**config.mk**
```make
export PLATFORM = ihp-sg13g2
export DESIGN_NAME = inner_fn_issuer
export DESIGN_NICKNAME = d
export VERILOG_FILES = /design/src/rtl/inner_fn_issuer.sv
export SDC_FILE = /design/constraint.sdc
export NUM_CORES = 1
export LEC_CHECK = 0
export BUFFER_PORTS_ARGS = -buffer_cell sg13g2_buf_2
export CAP_MARGIN = 20
export CORE_MARGIN = 25
export CORE_UTILIZATION = 35
export DETAILED_ROUTE_END_ITERATION = 10
export PLACE_DENSITY = 0.63
export REMOVE_ABC_BUFFERS = 1
export SYNTH_ARGS = -nofsm -noshare
export SYNTH_HDL_FRONTEND = slang
export SYNTH_SLANG_ARGS = --single-unit
```
**constraint.sdc**
```tcl
create_clock -name clock -period 3.5 [get_ports clock]
set_input_delay 0.525 -clock clock [delete_from_list [all_inputs] [get_ports clock]]
set_output_delay 0.525 -clock clock [all_outputs]
set_load 0.01 [all_outputs]
```
**src/rtl/inner_fn_issuer.sv**
```systemverilog
// Credit-gated issuer for a fixed-latency inner-function pipeline; results return in order into a local FIFO.
// Issue is registered (1 cycle); the host stalls on in_ready when in-flight plus buffered results fill the FIFO.
module inner_fn_issuer #(
  parameter int FIFO_DEPTH   = 8,
  parameter int PIPE_LATENCY = 29
) (
  input  logic        clock,
  input  logic        aclr,
  input  logic        clk_en,
  input  logic        in_valid,
  output logic        in_ready,
  input  logic [31:0] in_data,
  output logic        pipe_start,
  output logic [31:0] pipe_dataa,
  input  logic        pipe_done,
  input  logic [31:0] pipe_result,
  output logic        out_valid,
  input  logic        out_ready,
  output logic [31:0] out_data,
  output logic [5:0]  inflight,
  output logic        busy,
  output logic        err
);

  localparam int AW = (FIFO_DEPTH > 1) ? $clog2(FIFO_DEPTH) : 1;
  localparam int CW = AW + 1;

  generate
    if (FIFO_DEPTH < 2 || FIFO_DEPTH > 32 || (FIFO_DEPTH & (FIFO_DEPTH - 1)) != 0 || PIPE_LATENCY < 1)
    begin : g_bad_param
      $fatal(1, "inner_fn_issuer: unsupported FIFO_DEPTH or PIPE_LATENCY");
    end
  endgenerate

  logic          pipe_start_q, pipe_start_d;
  logic [31:0]   pipe_dataa_q, pipe_dataa_d;
  logic [5:0]    inflight_q, inflight_d;
  logic [AW-1:0] wr_ptr_q, wr_ptr_d;
  logic [AW-1:0] rd_ptr_q, rd_ptr_d;
  logic [CW-1:0] count_q, count_d;
  logic          err_q, err_d;
  logic [31:0]   mem_q [FIFO_DEPTH];

  logic       issue;
  logic       push;
  logic       pop;
  logic       spurious;
  logic [6:0] credit_used;

  // Credit uses registered count only, so a pop frees its slot one cycle later.
  always_comb begin
    credit_used = {1'b0, inflight_q} + 7'(count_q);
    in_ready    = clk_en & ~err_q & (credit_used < 7'(FIFO_DEPTH));
    issue       = in_valid & in_ready;
    push        = clk_en & pipe_done & (inflight_q != '0);
    spurious    = clk_en & pipe_done & (inflight_q == '0);
    out_valid   = (count_q != '0);
    pop         = out_valid & out_ready & clk_en;
  end

  always_comb begin
    pipe_start_d = pipe_start_q;
    pipe_dataa_d = pipe_dataa_q;
    inflight_d   = inflight_q;
    wr_ptr_d     = wr_ptr_q;
    rd_ptr_d     = rd_ptr_q;
    count_d      = count_q;
    err_d        = err_q | spurious;

    if (clk_en) begin
      pipe_start_d = issue;
      if (issue) begin
        pipe_dataa_d = in_data;
      end
    end

    if (issue && !push) begin
      inflight_d = inflight_q + 6'd1;
    end else if (push && !issue) begin
      inflight_d = inflight_q - 6'd1;
    end

    if (push) begin
      wr_ptr_d = wr_ptr_q + AW'(1);
    end
    if (pop) begin
      rd_ptr_d = rd_ptr_q + AW'(1);
    end

    if (push && !pop) begin
      count_d = count_q + CW'(1);
    end else if (pop && !push) begin
      count_d = count_q - CW'(1);
    end
  end

  always_ff @(posedge clock or posedge aclr) begin
    if (aclr) begin
      pipe_start_q <= 1'b0;
      pipe_dataa_q <= '0;
      inflight_q   <= '0;
      wr_ptr_q     <= '0;
      rd_ptr_q     <= '0;
      count_q      <= '0;
      err_q        <= 1'b0;
    end else begin
      pipe_start_q <= pipe_start_d;
      pipe_dataa_q <= pipe_dataa_d;
      inflight_q   <= inflight_d;
      wr_ptr_q     <= wr_ptr_d;
      rd_ptr_q     <= rd_ptr_d;
      count_q      <= count_d;
      err_q        <= err_d;
    end
  end

  // Storage needs no reset: out_valid masks stale entries.
  always_ff @(posedge clock) begin
    if (push) begin
      mem_q[wr_ptr_q] <= pipe_result;
    end
  end

  // The held start is masked while frozen; the pipeline sees it once clk_en returns.
  assign pipe_start = pipe_start_q & clk_en;
  assign pipe_dataa = pipe_dataa_q;
  assign out_data   = mem_q[rd_ptr_q];
  assign inflight   = inflight_q;
  assign busy       = (inflight_q != '0) | out_valid;
  assign err        = err_q;

endmodule

```
# Yosys cells after proc, flatten, opt, wreduce, memory -nomap -nowiden
# Memory sizes are Yosys's and may differ from the RTL's.
# Index checks and enable logic that the tools add are counted.
# W data, S select, Z words.
[word_totals]
ram_bits = 256
latchBits = 0
n_memories = 1
rom_bits = 0
register_bits = 50
[memory_table]
columns = ["name", "words", "width", "read_ports", "rd_clocked_by_memory_dff", "wr", "line_no", "rtl"]
rows = [
  ["mem_q", 8, 32, 1, 0, 1, "42", "logic [31:0] mem_q [FIFO_DEPTH];"],
]
[op_classes]
bitwise = 12
mul = 0
n_eq_ne = 0
n_reduce_logical = 13
add_sub_neg = 7
n_lt_le_gt_ge = 1
div = 0
n_mux = 6
shifts = 0
[ops]
columns = ["cell", "count"]
rows = [
  ["$mux W6", 2],
  ["$and A1 B1 Y1", 9],
  ["$mux W4", 2],
  ["$add A6 B4 Y7", 1],
  ["$lt A7 B4 Y1 const B", 1],
  ["$add A3 B1 Y3 const B", 2],
  ["$add A6 B1 Y6 const B", 1],
  ["$logic_not A6 Y1", 1],
  ["$reduce_bool A6 Y1", 1],
  ["$sub A6 B1 Y6 const B", 1],
  ["$add A4 B1 Y4 const B", 1],
  ["$logic_and A1 B1 Y1", 4],
  ["$reduce_bool A2 Y1", 2],
  ["$reduce_bool A4 Y1", 1],
  ["$sub A4 B1 Y4 const B", 1],
  ["$logic_not A1 Y1", 3],
  ["$mux W1", 2],
  ["$or A1 B1 Y1", 2],
  ["$reduce_and A2 Y1", 1],
  ["$not A1 Y1", 1],
]

# Longest topological paths before layout
# Gate-level depths: netlist of run 1.
[depth]
word_depth = 8
mapped_depth = 8

# Worst setup path after synthesis of run 1
# No wires, ideal clock.
[synth_timing]
path_kind = "input to register"
start = "input port clk_en"
end = "memory mem_q[0][0]"
arrival_time_ns = 1.486
setup_time_ns = 0.122
required_time_ns = 3.378
stages = 7
setup_slack_ns = 1.892
cell_sequence = "buf_16 nand2_2 a21o_1 buf_4 nor4_2 buf_8 mux2_1"
[synth_between]
elab_chain_cells = 4
[synth_lines]
columns = ["item", "line_no", "rtl"]
rows = [
  ["start: declaration", "9", "input logic clk_en,"],
  ["$and A1 B1 Y1 (2 in series)", "55", "push = clk_en & pipe_done & (inflight_q != '0);"],
  ["$mux W1", "119", "if (push) begin"],
  ["$mux W1 (not written as such)", "120", "mem_q[wr_ptr_q] <= pipe_result;"],
  ["end: declaration", "42", ""],
]
# Every way passes these cells.

# Worst setup path in the final report of run 1
[layout_timing]
start = "register rd_ptr_q[0]"
end = "output port out_data[11]"
[layout_between]
elab_chain_cells = 1
[layout_lines]
columns = ["item", "line_no", "rtl"]
rows = [
  ["start: declaration", "39", "logic [AW-1:0] rd_ptr_q, rd_ptr_d;"],
  ["start signal: assignment", "111", "rd_ptr_q <= rd_ptr_d;"],
  ["$mem_v2 Z8 W32", "n/a", ""],
  ["end: declaration", "19", "output logic [31:0] out_data,"],
]
# Every way passes these cells.

==> results of run 1 <==
-- metrics by stage --
step	total power [mW]	std cells	setup slack (ns)	hold slack [ns]
floorplan	10.6	1034	0.349	0.269
global placement	11.5	1257	1.01	0.282
detailed placement	11.6	1257	1.02	0.286
CTS	14.5	1307	0.972	0.293
global route	15.0	1307	0.868	0.317
finish	14.4	1307	1.06	0.290
-- cells by family (layout without fill, tap and decap cells) --
logic type / Yosys count / in the layout / synth area share, %
other: 1 / 256 / 0.0287
XOR/XNOR: 15 / 15 / 0.861
flip-flops: 306 / 306 / 59.3
buffers and inverters: 105 / 282 / 4.48
multiplexers: 387 / 387 / 32.8
AO/OA/AOI/OAI: 11 / 11 / 0.480
AND/OR/NAND/NOR: 50 / 50 / 2.08
-- cell usage after synthesis --
library cell	n
nand3_1	3
nor3_1	5
and2_1	6
xor2_1	2
nor4_2	5
nand3b_1	1
or3_1	1
nand2_1	2
nand4_1	4
or4_1	3
inv_1	9
dfrbpq_1	306
a21o_1	2
nand2_2	1
nand2b_1	3
a22oi_1	5
mux2_2	3
a21oi_1	3
buf_16	1
or2_1	1
mux2_1	320
mux4_1	64
nor4_1	1
buf_8	15
buf_2	17
a21oi_2	1
buf_1	53
nor2_2	1
xnor2_1	13
tiehi	1
buf_4	10
nor2_1	13
-- power by group through the flow --
stage	Combinational (mW)	Clock, mW	Sequential (mW)
6_report	3.78	2.90	7.68
3_5_place_dp	3.84	0	7.73
5_1_grt	4.12	3.06	7.82
4_1_cts	3.87	2.94	7.70
2_1_floorplan	2.82	0	7.74
3_3_place_gp	3.81	0	7.72
-- cell type report --
class	count	share of cell area (%)
flip-flops and latches	306	49.9
inverters	9	0.163
repair buffers	223	6.31
clock buffers	50	6.90
multi-input cells	463	30.5
tie cells	256	6.19
-- worst paths after layout --
path / startpoint / endpoint / slack, ns / cells past startpoint
setup / recovery: rd_ptr_q[0] / out_data[11] / 1.06 / 5
hold / removal: wr_ptr_q[0] / wr_ptr_q[0] / 0.29 / 1
setup reg to reg: inflight[0] / mem_q[6][2] / 1.49 / 6
hold reg to reg: wr_ptr_q[0] / wr_ptr_q[0] / 0.29 / 1
max in group asynchronous: aclr / wr_ptr_q[1] / 2.33 / 5
min in group asynchronous: aclr / pipe_dataa[26] / 0.48 / 2
-- per-layer routing --
metal   track usage [%]  routed length, um  vias up  share of wire, %
Metal5                0                  0        -                 0
Metal1                -                  -     4100                 -
Metal3             11.2              23900       14                54
Metal4                0                 79        0              0.18
Metal2             11.8              20700     3471                46
-- worst max-delay path: cells and delay by family, from the launching register on --
kind	cells	cell delay, ns
buffers and inverters	3	0.82
multiplexers	2	0.45
flip-flops	1	0.32
-- flip-flops by register name (all words and copies together) (netlist names) --
register      count
count_q           4
wr_ptr_q          3
mem_q           256
pipe_start_q      1
pipe_dataa       32
rd_ptr_q          3
err               1
inflight          6
==> results.ini, run 1 <==
[synthesis]
synth-seq-cells = 306
ys.warnings.count = 1
ys_types = 32
seq_area_frac_synth_pct = 59.3
synth.top_cells.by_area = dfrbpq_1, mux2_1, mux4_1, buf_1, buf_8
avgSynthCellArea_um2 = 28.9
synth_top_area_share_pct = 59.3
syn_area_mm2 = 0.0253
synth_top_cell_by_area = dfrbpq_1
netlist_instances = 875

[cts]
cts_tree = built
post_cts.repair.setup_buffers = 0
cts_buffer_depth = 3
clk_latency_ns = 0.32
path_clk_slew_ns = 0.03
hold_buffers = 0
cts_max_level = 3
cts_sinks = 306
cts-root-buf = buf_8
post_cts_resized = 0
cts_made_buffers = 48

[global_routing]
grt_overflow_total = 0
grt_pass1_vias = 8965
antenna_found_initial = 0
grt_pass1_wl_um = 67300
grt_max_degree = 9
globalRouteTotalUtil_pct = 5.76

[final_layout]
regArea_mm2 = 0.0150
nFillCells = 4027
diodes = 0
multi_input_area_mm2 = 0.00917
drive_gt1_share_pct = 15.9
mostFrequentLayoutCells = mux2_1, dfrbpq_1, tiehi
area_growth_pct = 18.7
stdcell_area_mm2 = 0.0300
final_nets = 1377
final_common_cell = mux2_1
final_core_util_pct = 42.3

[timing]
slew-limit-headroom_pct = 70.9
fin_crit_sh_pct = 69.7
worst_pin_slew_ns = 0.729
fmax_mhz = 410
period_needed_ns = 2.44
setup_tns_ns = 0
finalHoldViolations = 0
clock_skew_ns = 0.00877
maxSlewViolCount = 0
setup_viol = 0
drv_fanout = 0
rsz0062_at_grt = no

[placed_design]
place_area_mm2 = 0.0280
hpwlAfterDp_um = 33500
port_buffers = 144
gp_congestion = 0.573

[die]
num_tap_cells = 0
design.core.area_mm2 = 0.0710
initial_core_util_pct = 35.6
io_pins = 145
dieHeight_um = 319
fp.dieArea_mm2 = 0.102
die_x_um = 319
rows = 70

[power_and_ir_drop]
p_int_mw = 11.3
combinationalPowerShare_pct = 26.3
clockPowerShare_pct = 20.2
p_seq_share_pct = 53.5
irDropWorstVdd_v = 0.00575
p_per_area_mw_per_mm2 = 478
power_switching_mw = 3.05
leakage_nw = 2780
swShare_pct = 21.3

[run]
maxCapViolCount = 0

[drt]
firstDrtPassIters = 4
vias_per_cell = 5.80
drc = 0
finalWirelength_um = 44700
drtIter0Drc = 268
dr_total_vias = 7585
wl_per_cell_um = 34.2
ant_nets = 0

[status]
status = finished, final reports clean

[critical_path]
crit_path_frequent_cell = buf_1
crit_fanout = 8
cp.arrival_ns = 1.91
cp-start-kind = register
path_cells = buf_1 > buf_1 > mux4_1 > mux2_1 > buf_2
critPathMaxStageDelay_ns = 0.39
critPathSlowestCell = buf_1
end_kind = output pin
criticalPathCategory = reg -> out
cp_data_required_time_ns = 2.97

[hold_path]
hold_class = reg -> reg

(Power assumes the default switching activity.)
==> run 2, diff against run 1 <==
--- a/config.mk
+++ b/config.mk
@@ -10,7 +10,7 @@
 export CORE_MARGIN = 25
 export CORE_UTILIZATION = 35
 export DETAILED_ROUTE_END_ITERATION = 10
-export PLACE_DENSITY = 0.63
+export PLACE_DENSITY = 0.65
 export REMOVE_ABC_BUFFERS = 1
 export SYNTH_ARGS = -nofsm -noshare
 export SYNTH_HDL_FRONTEND = slang
==> constraint.sdc (replaced) <==
create_clock -name clock -period 2.02 [get_ports clock]
set_input_delay 0.303 -clock clock [delete_from_list [all_inputs] [get_ports clock]]
set_output_delay 0.303 -clock clock [all_outputs]
set_load 0.01 [all_outputs]
==> results.ini, run 2 (synthesis gave the netlist of run 1 again) <==
[cts]
cts_buffer_depth = 3
path_clk_slew_ns = 0.03
hold_buffers = 0
cts_tree = built
cts_sinks = 306
post_cts.repair.setup_buffers = 0
cts_max_level = 3
cts_made_buffers = 48
clk_latency_ns = 0.31
cts-root-buf = buf_8

[critical_path]
r2r-end = mem_q[7][19]
rr_worst_depth = 6
cpLargestDelayFamily = buffers and inverters
rr_startpoint = inflight[0]
criticalPathCategory = reg -> out
path_cells = buf_4 > buf_1 > buf_2 > mux4_1 > mux2_1 > buf_2
cp.arrival_ns = 1.47
crit_path_frequent_cell = buf_2
worst-path-buf-inv = 4
critPathSlowestCell = dfrbpq_1
endpoint = out_data[8]
cp_data_required_time_ns = 1.72
crit_fanout = 8
cp-start-kind = register
crit_cells = 6
ff2ff_setup_slack_ns = 0.42
cp-startpoint = rd_ptr_q[1]
critPathMaxStageDelay_ns = 0.26
end_kind = output pin

[placed_design]
gp_congestion = 0.583
port_buffers = 144
hpwlAfterDp_um = 33800
place_area_mm2 = 0.0282

[drt]
ant_nets = 0
wl_metal4_um = 134
drc = 0
wl_metal3_um = 23100
firstDrtPassIters = 4
drt-metal2-wl_um = 21800
wl_per_cell_um = 34.1
vias_per_cell = 5.78
finalWirelength_um = 45000
dr_total_vias = 7628
drtIter0Drc = 243

[die]
fp.dieArea_mm2 = 0.102
io_pins = 145
design.core.area_mm2 = 0.0710
die_x_um = 319
rows = 70
num_tap_cells = 0
dieHeight_um = 319
initial_core_util_pct = 35.6

[timing]
setup_viol = 0
worst_pin_slew_ns = 0.474
finalHoldViolations = 0
period_needed_ns = 1.77
fin_crit_sh_pct = 87.6
fmax_mhz = 565
slew-limit-headroom_pct = 81.1
drv_fanout = 0
rsz0062_at_grt = no
clock_skew_ns = 0.00791
maxSlewViolCount = 0

[power_and_ir_drop]
p_per_area_mw_per_mm2 = 824
irDropWorstVdd_v = 0.0108
leakage_nw = 2770
total_power_mw = 24.9

[final_layout]
nFillCells = 4017
final_common_cell = mux2_1
final_core_util_pct = 42.6
largest_reg_flops = 256
drive_gt1_share_pct = 18.1
diodes = 0
final_nets = 1389
multi_input_area_mm2 = 0.00917
mostFrequentLayoutCells = mux2_1, dfrbpq_1, tiehi
top_register = mem_q
area_growth_pct = 19.5
stdcell_area_mm2 = 0.0302
regArea_mm2 = 0.0150

[global_routing]
grt_pass1_vias = 8976
globalRouteTotalUtil_pct = 5.75
antenna_found_initial = 0
grt_pass1_wl_um = 67300
grt_overflow_total = 0
grt_max_degree = 9

[status]
status = finished, final reports clean

[hold_path]
hold-path-cell-count = 2
hold_class = in -> reg

[run]
maxCapViolCount = 0

[run 2: how the worst min path moves through the flow]
stage,from,endpoint,slack (ns)
after floorplan,count_q[3],count_q[3],0.27
after global placement,pipe_start_q,pipe_start_q,0.29
after detailed placement,err,err,0.30
after CTS,in_data[28],pipe_dataa[28],0.15
after global routing,in_data[27],pipe_dataa[27],0.14
final,in_data[27],pipe_dataa[27],0.18
[run 2: area by class of cell]
class / count / area share (%)
inverters: 9 / 0.162
clock buffers: 50 / 6.85
multi-input cells: 463 / 30.3
tie cells: 256 / 6.14
flip-flops and latches: 306 / 49.6
repair buffers: 235 / 6.94
[run 2: worst reg2reg max path, stage delays in order (launching register included)]
cell      delay (ns)
dfrbpq_1        0.24
nor4_2          0.23
a21oi_2         0.17
nand3_1         0.12
or2_1           0.24
buf_1           0.26
mux2_1          0.21
[run 2: where the power goes]
group / total (mW) / switching [mW] / internal (mW)
Combinational: 6.59 / 2.43 / 4.16
Sequential: 13.3 / 1.11 / 12.2
Clock: 5.01 / 1.75 / 3.27
Total: 24.9 / 5.28 / 19.6
[run 2: repair_timing]
action | in CTS | in global routing
setup endpoints to repair | 0 | 3
hold endpoints to repair | 0 | 0
resized for setup | 0 | 2
[run 2: routing by layer]
metal,share of wire [%],track usage [%]
Metal2,48,12.2
Metal3,51,10.9
Metal4,0.30,0
Metal5,0,0
[run 2: metrics by stage]
| stage | worst slack [ns] | hold WS (ns) | cells | setup TNS (ns) |
|---|---|---|---|---|
| after floorplan | -0.909 | 0.269 | 1034 | -68.65 |
| after global placement | 0.330 | 0.288 | 1269 | 0 |
| after detailed placement | 0.297 | 0.296 | 1269 | 0 |
| after CTS | 0.0590 | 0.148 | 1319 | 0 |
| after global routing | 0.0981 | 0.137 | 1319 | 0 |
| final | 0.251 | 0.183 | 1319 | 0 |
==> run 3, diff against run 2 <==
--- a/config.mk
+++ b/config.mk
@@ -11,7 +11,6 @@
 export CORE_UTILIZATION = 35
 export DETAILED_ROUTE_END_ITERATION = 10
 export PLACE_DENSITY = 0.65
-export REMOVE_ABC_BUFFERS = 1
 export SYNTH_ARGS = -nofsm -noshare
 export SYNTH_HDL_FRONTEND = slang
 export SYNTH_SLANG_ARGS = --single-unit
==> results.ini, run 3 (synthesis gave the netlist of run 1 again) <==
[status]
status = finished, final reports clean

[die]
initial_core_util_pct = 35.6
fp.dieArea_mm2 = 0.102
io_pins = 145
num_tap_cells = 0
dieHeight_um = 319
rows = 70
die_x_um = 319
design.core.area_mm2 = 0.0710

[critical_path]
rr_startpoint = inflight[0]
worst-path-buf-inv = 3
path_cells = buf_8 > buf_2 > mux4_1 > mux2_1 > buf_2
crit_cells = 5
r2r-end = mem_q[6][13]
cp_data_required_time_ns = 1.72
endpoint = out_data[11]
criticalPathCategory = reg -> out
crit_fanout = 8
crit_path_frequent_cell = buf_2
critPathMaxStageDelay_ns = 0.28
cp-start-kind = register
cpLargestDelayFamily = multiplexers
rr_worst_depth = 5
cp.arrival_ns = 1.48
critPathSlowestCell = mux4_1
cp-startpoint = rd_ptr_q[0]
end_kind = output pin
ff2ff_setup_slack_ns = 0.39

[cts]
cts_tree = built
path_clk_slew_ns = 0.03
post_cts_resized = 0
cts-root-buf = buf_8
cts_made_buffers = 48
cts_sinks = 306
clk_latency_ns = 0.32
cts_max_level = 3
cts_buffer_depth = 3
post_cts.repair.setup_buffers = 0
hold_buffers = 0

[final_layout]
mostFrequentLayoutCells = mux2_1, dfrbpq_1, tiehi
final_core_util_pct = 42.7
drive_gt1_share_pct = 18.2
diodes = 0
final_common_cell = mux2_1
largest_reg_flops = 256
stdcell_area_mm2 = 0.0303
top_register = mem_q
final_nets = 1389
area_growth_pct = 19.7

[drt]
finalWirelength_um = 43900
drtIter0Drc = 260
firstDrtPassIters = 4
ant_nets = 0
wl_metal4_um = 332
vias_per_cell = 5.76
wl_per_cell_um = 33.3
dr_total_vias = 7592
wl_metal3_um = 21900
drc = 0
drt-metal2-wl_um = 21800

[timing]
setup_slack_ns = 0.237
drv_fanout = 0
slew-limit-headroom_pct = 81.7
clock_skew_ns = 0.0102
rsz0062_at_grt = no
fin_crit_sh_pct = 88.3
setup_viol = 0
maxSlewViolCount = 0
period_needed_ns = 1.78
fmax_mhz = 561
finalHoldViolations = 0
worst_pin_slew_ns = 0.458
setup_tns_ns = 0

[power_and_ir_drop]
p_per_area_mw_per_mm2 = 820
total_power_mw = 24.8
irDropWorstVdd_v = 0.00699
leakage_nw = 2770

[placed_design]
gp_congestion = 0.584
port_buffers = 144
place_area_mm2 = 0.0282
place_worst_setup_slack_ns = 0.301
hpwlAfterDp_um = 33400

[global_routing]
grt_pass1_vias = 8760
globalRouteTotalUtil_pct = 5.67
grt_overflow_total = 0
grt_pass1_wl_um = 66400
grt_max_degree = 9
antenna_found_initial = 0

[run]
maxCapViolCount = 0

[hold_path]
hold_class = in -> reg

run 3: cell types whose count changed in the layout (fill, tap and decap cells not counted):
cell | previous run | this run
buf_1 | 58 | 57
buf_2 | 167 | 165
buf_8 | 11 | 14
run 3: where the power goes:
part,switching [mW],internal [mW]
sequential,1.09,12.2
clock,1.72,3.26
combinational,2.38,4.17
run 3: layout make-up:
type | count | area, um^2
Clock buffer | 50 | 2070
Timing Repair Buffer | 235 | 2140
Sequential cell | 306 | 15000
Tie cell | 256 | 1860
Fill cell | 4009 | 40700
Multi-Input combinational cell | 463 | 9170
Inverter | 9 | 49.0
run 3: stage by stage:
stage                     cells  hold slack [ns]
after global placement     1269            0.293
after CTS                  1319            0.128
after floorplan            1130            0.269
after detailed placement   1269            0.294
final                      1319            0.170
after global routing       1319            0.121
run 3: worst min-delay path by stage:
stage | from | end | slack (ns) | cells past startpoint
floorplan | count_q[3] | count_q[3] | 0.27 | 1
global placement | pipe_start_q | pipe_start_q | 0.29 | 2
detailed placement | count_q[3] | count_q[3] | 0.29 | 1
CTS | in_data[10] | pipe_dataa[10] | 0.13 | 2
global route | in_data[10] | pipe_dataa[10] | 0.12 | 2
finish | in_data[10] | pipe_dataa[10] | 0.17 | 2
run 3: layer usage:
metal,GRT usage [%],part of all wire (%),up-vias
Metal4,0,0.76,0
Metal3,10.3,50,29
Metal1,-,-,4131
Metal2,12.6,50,3432
Metal5,0,0,-
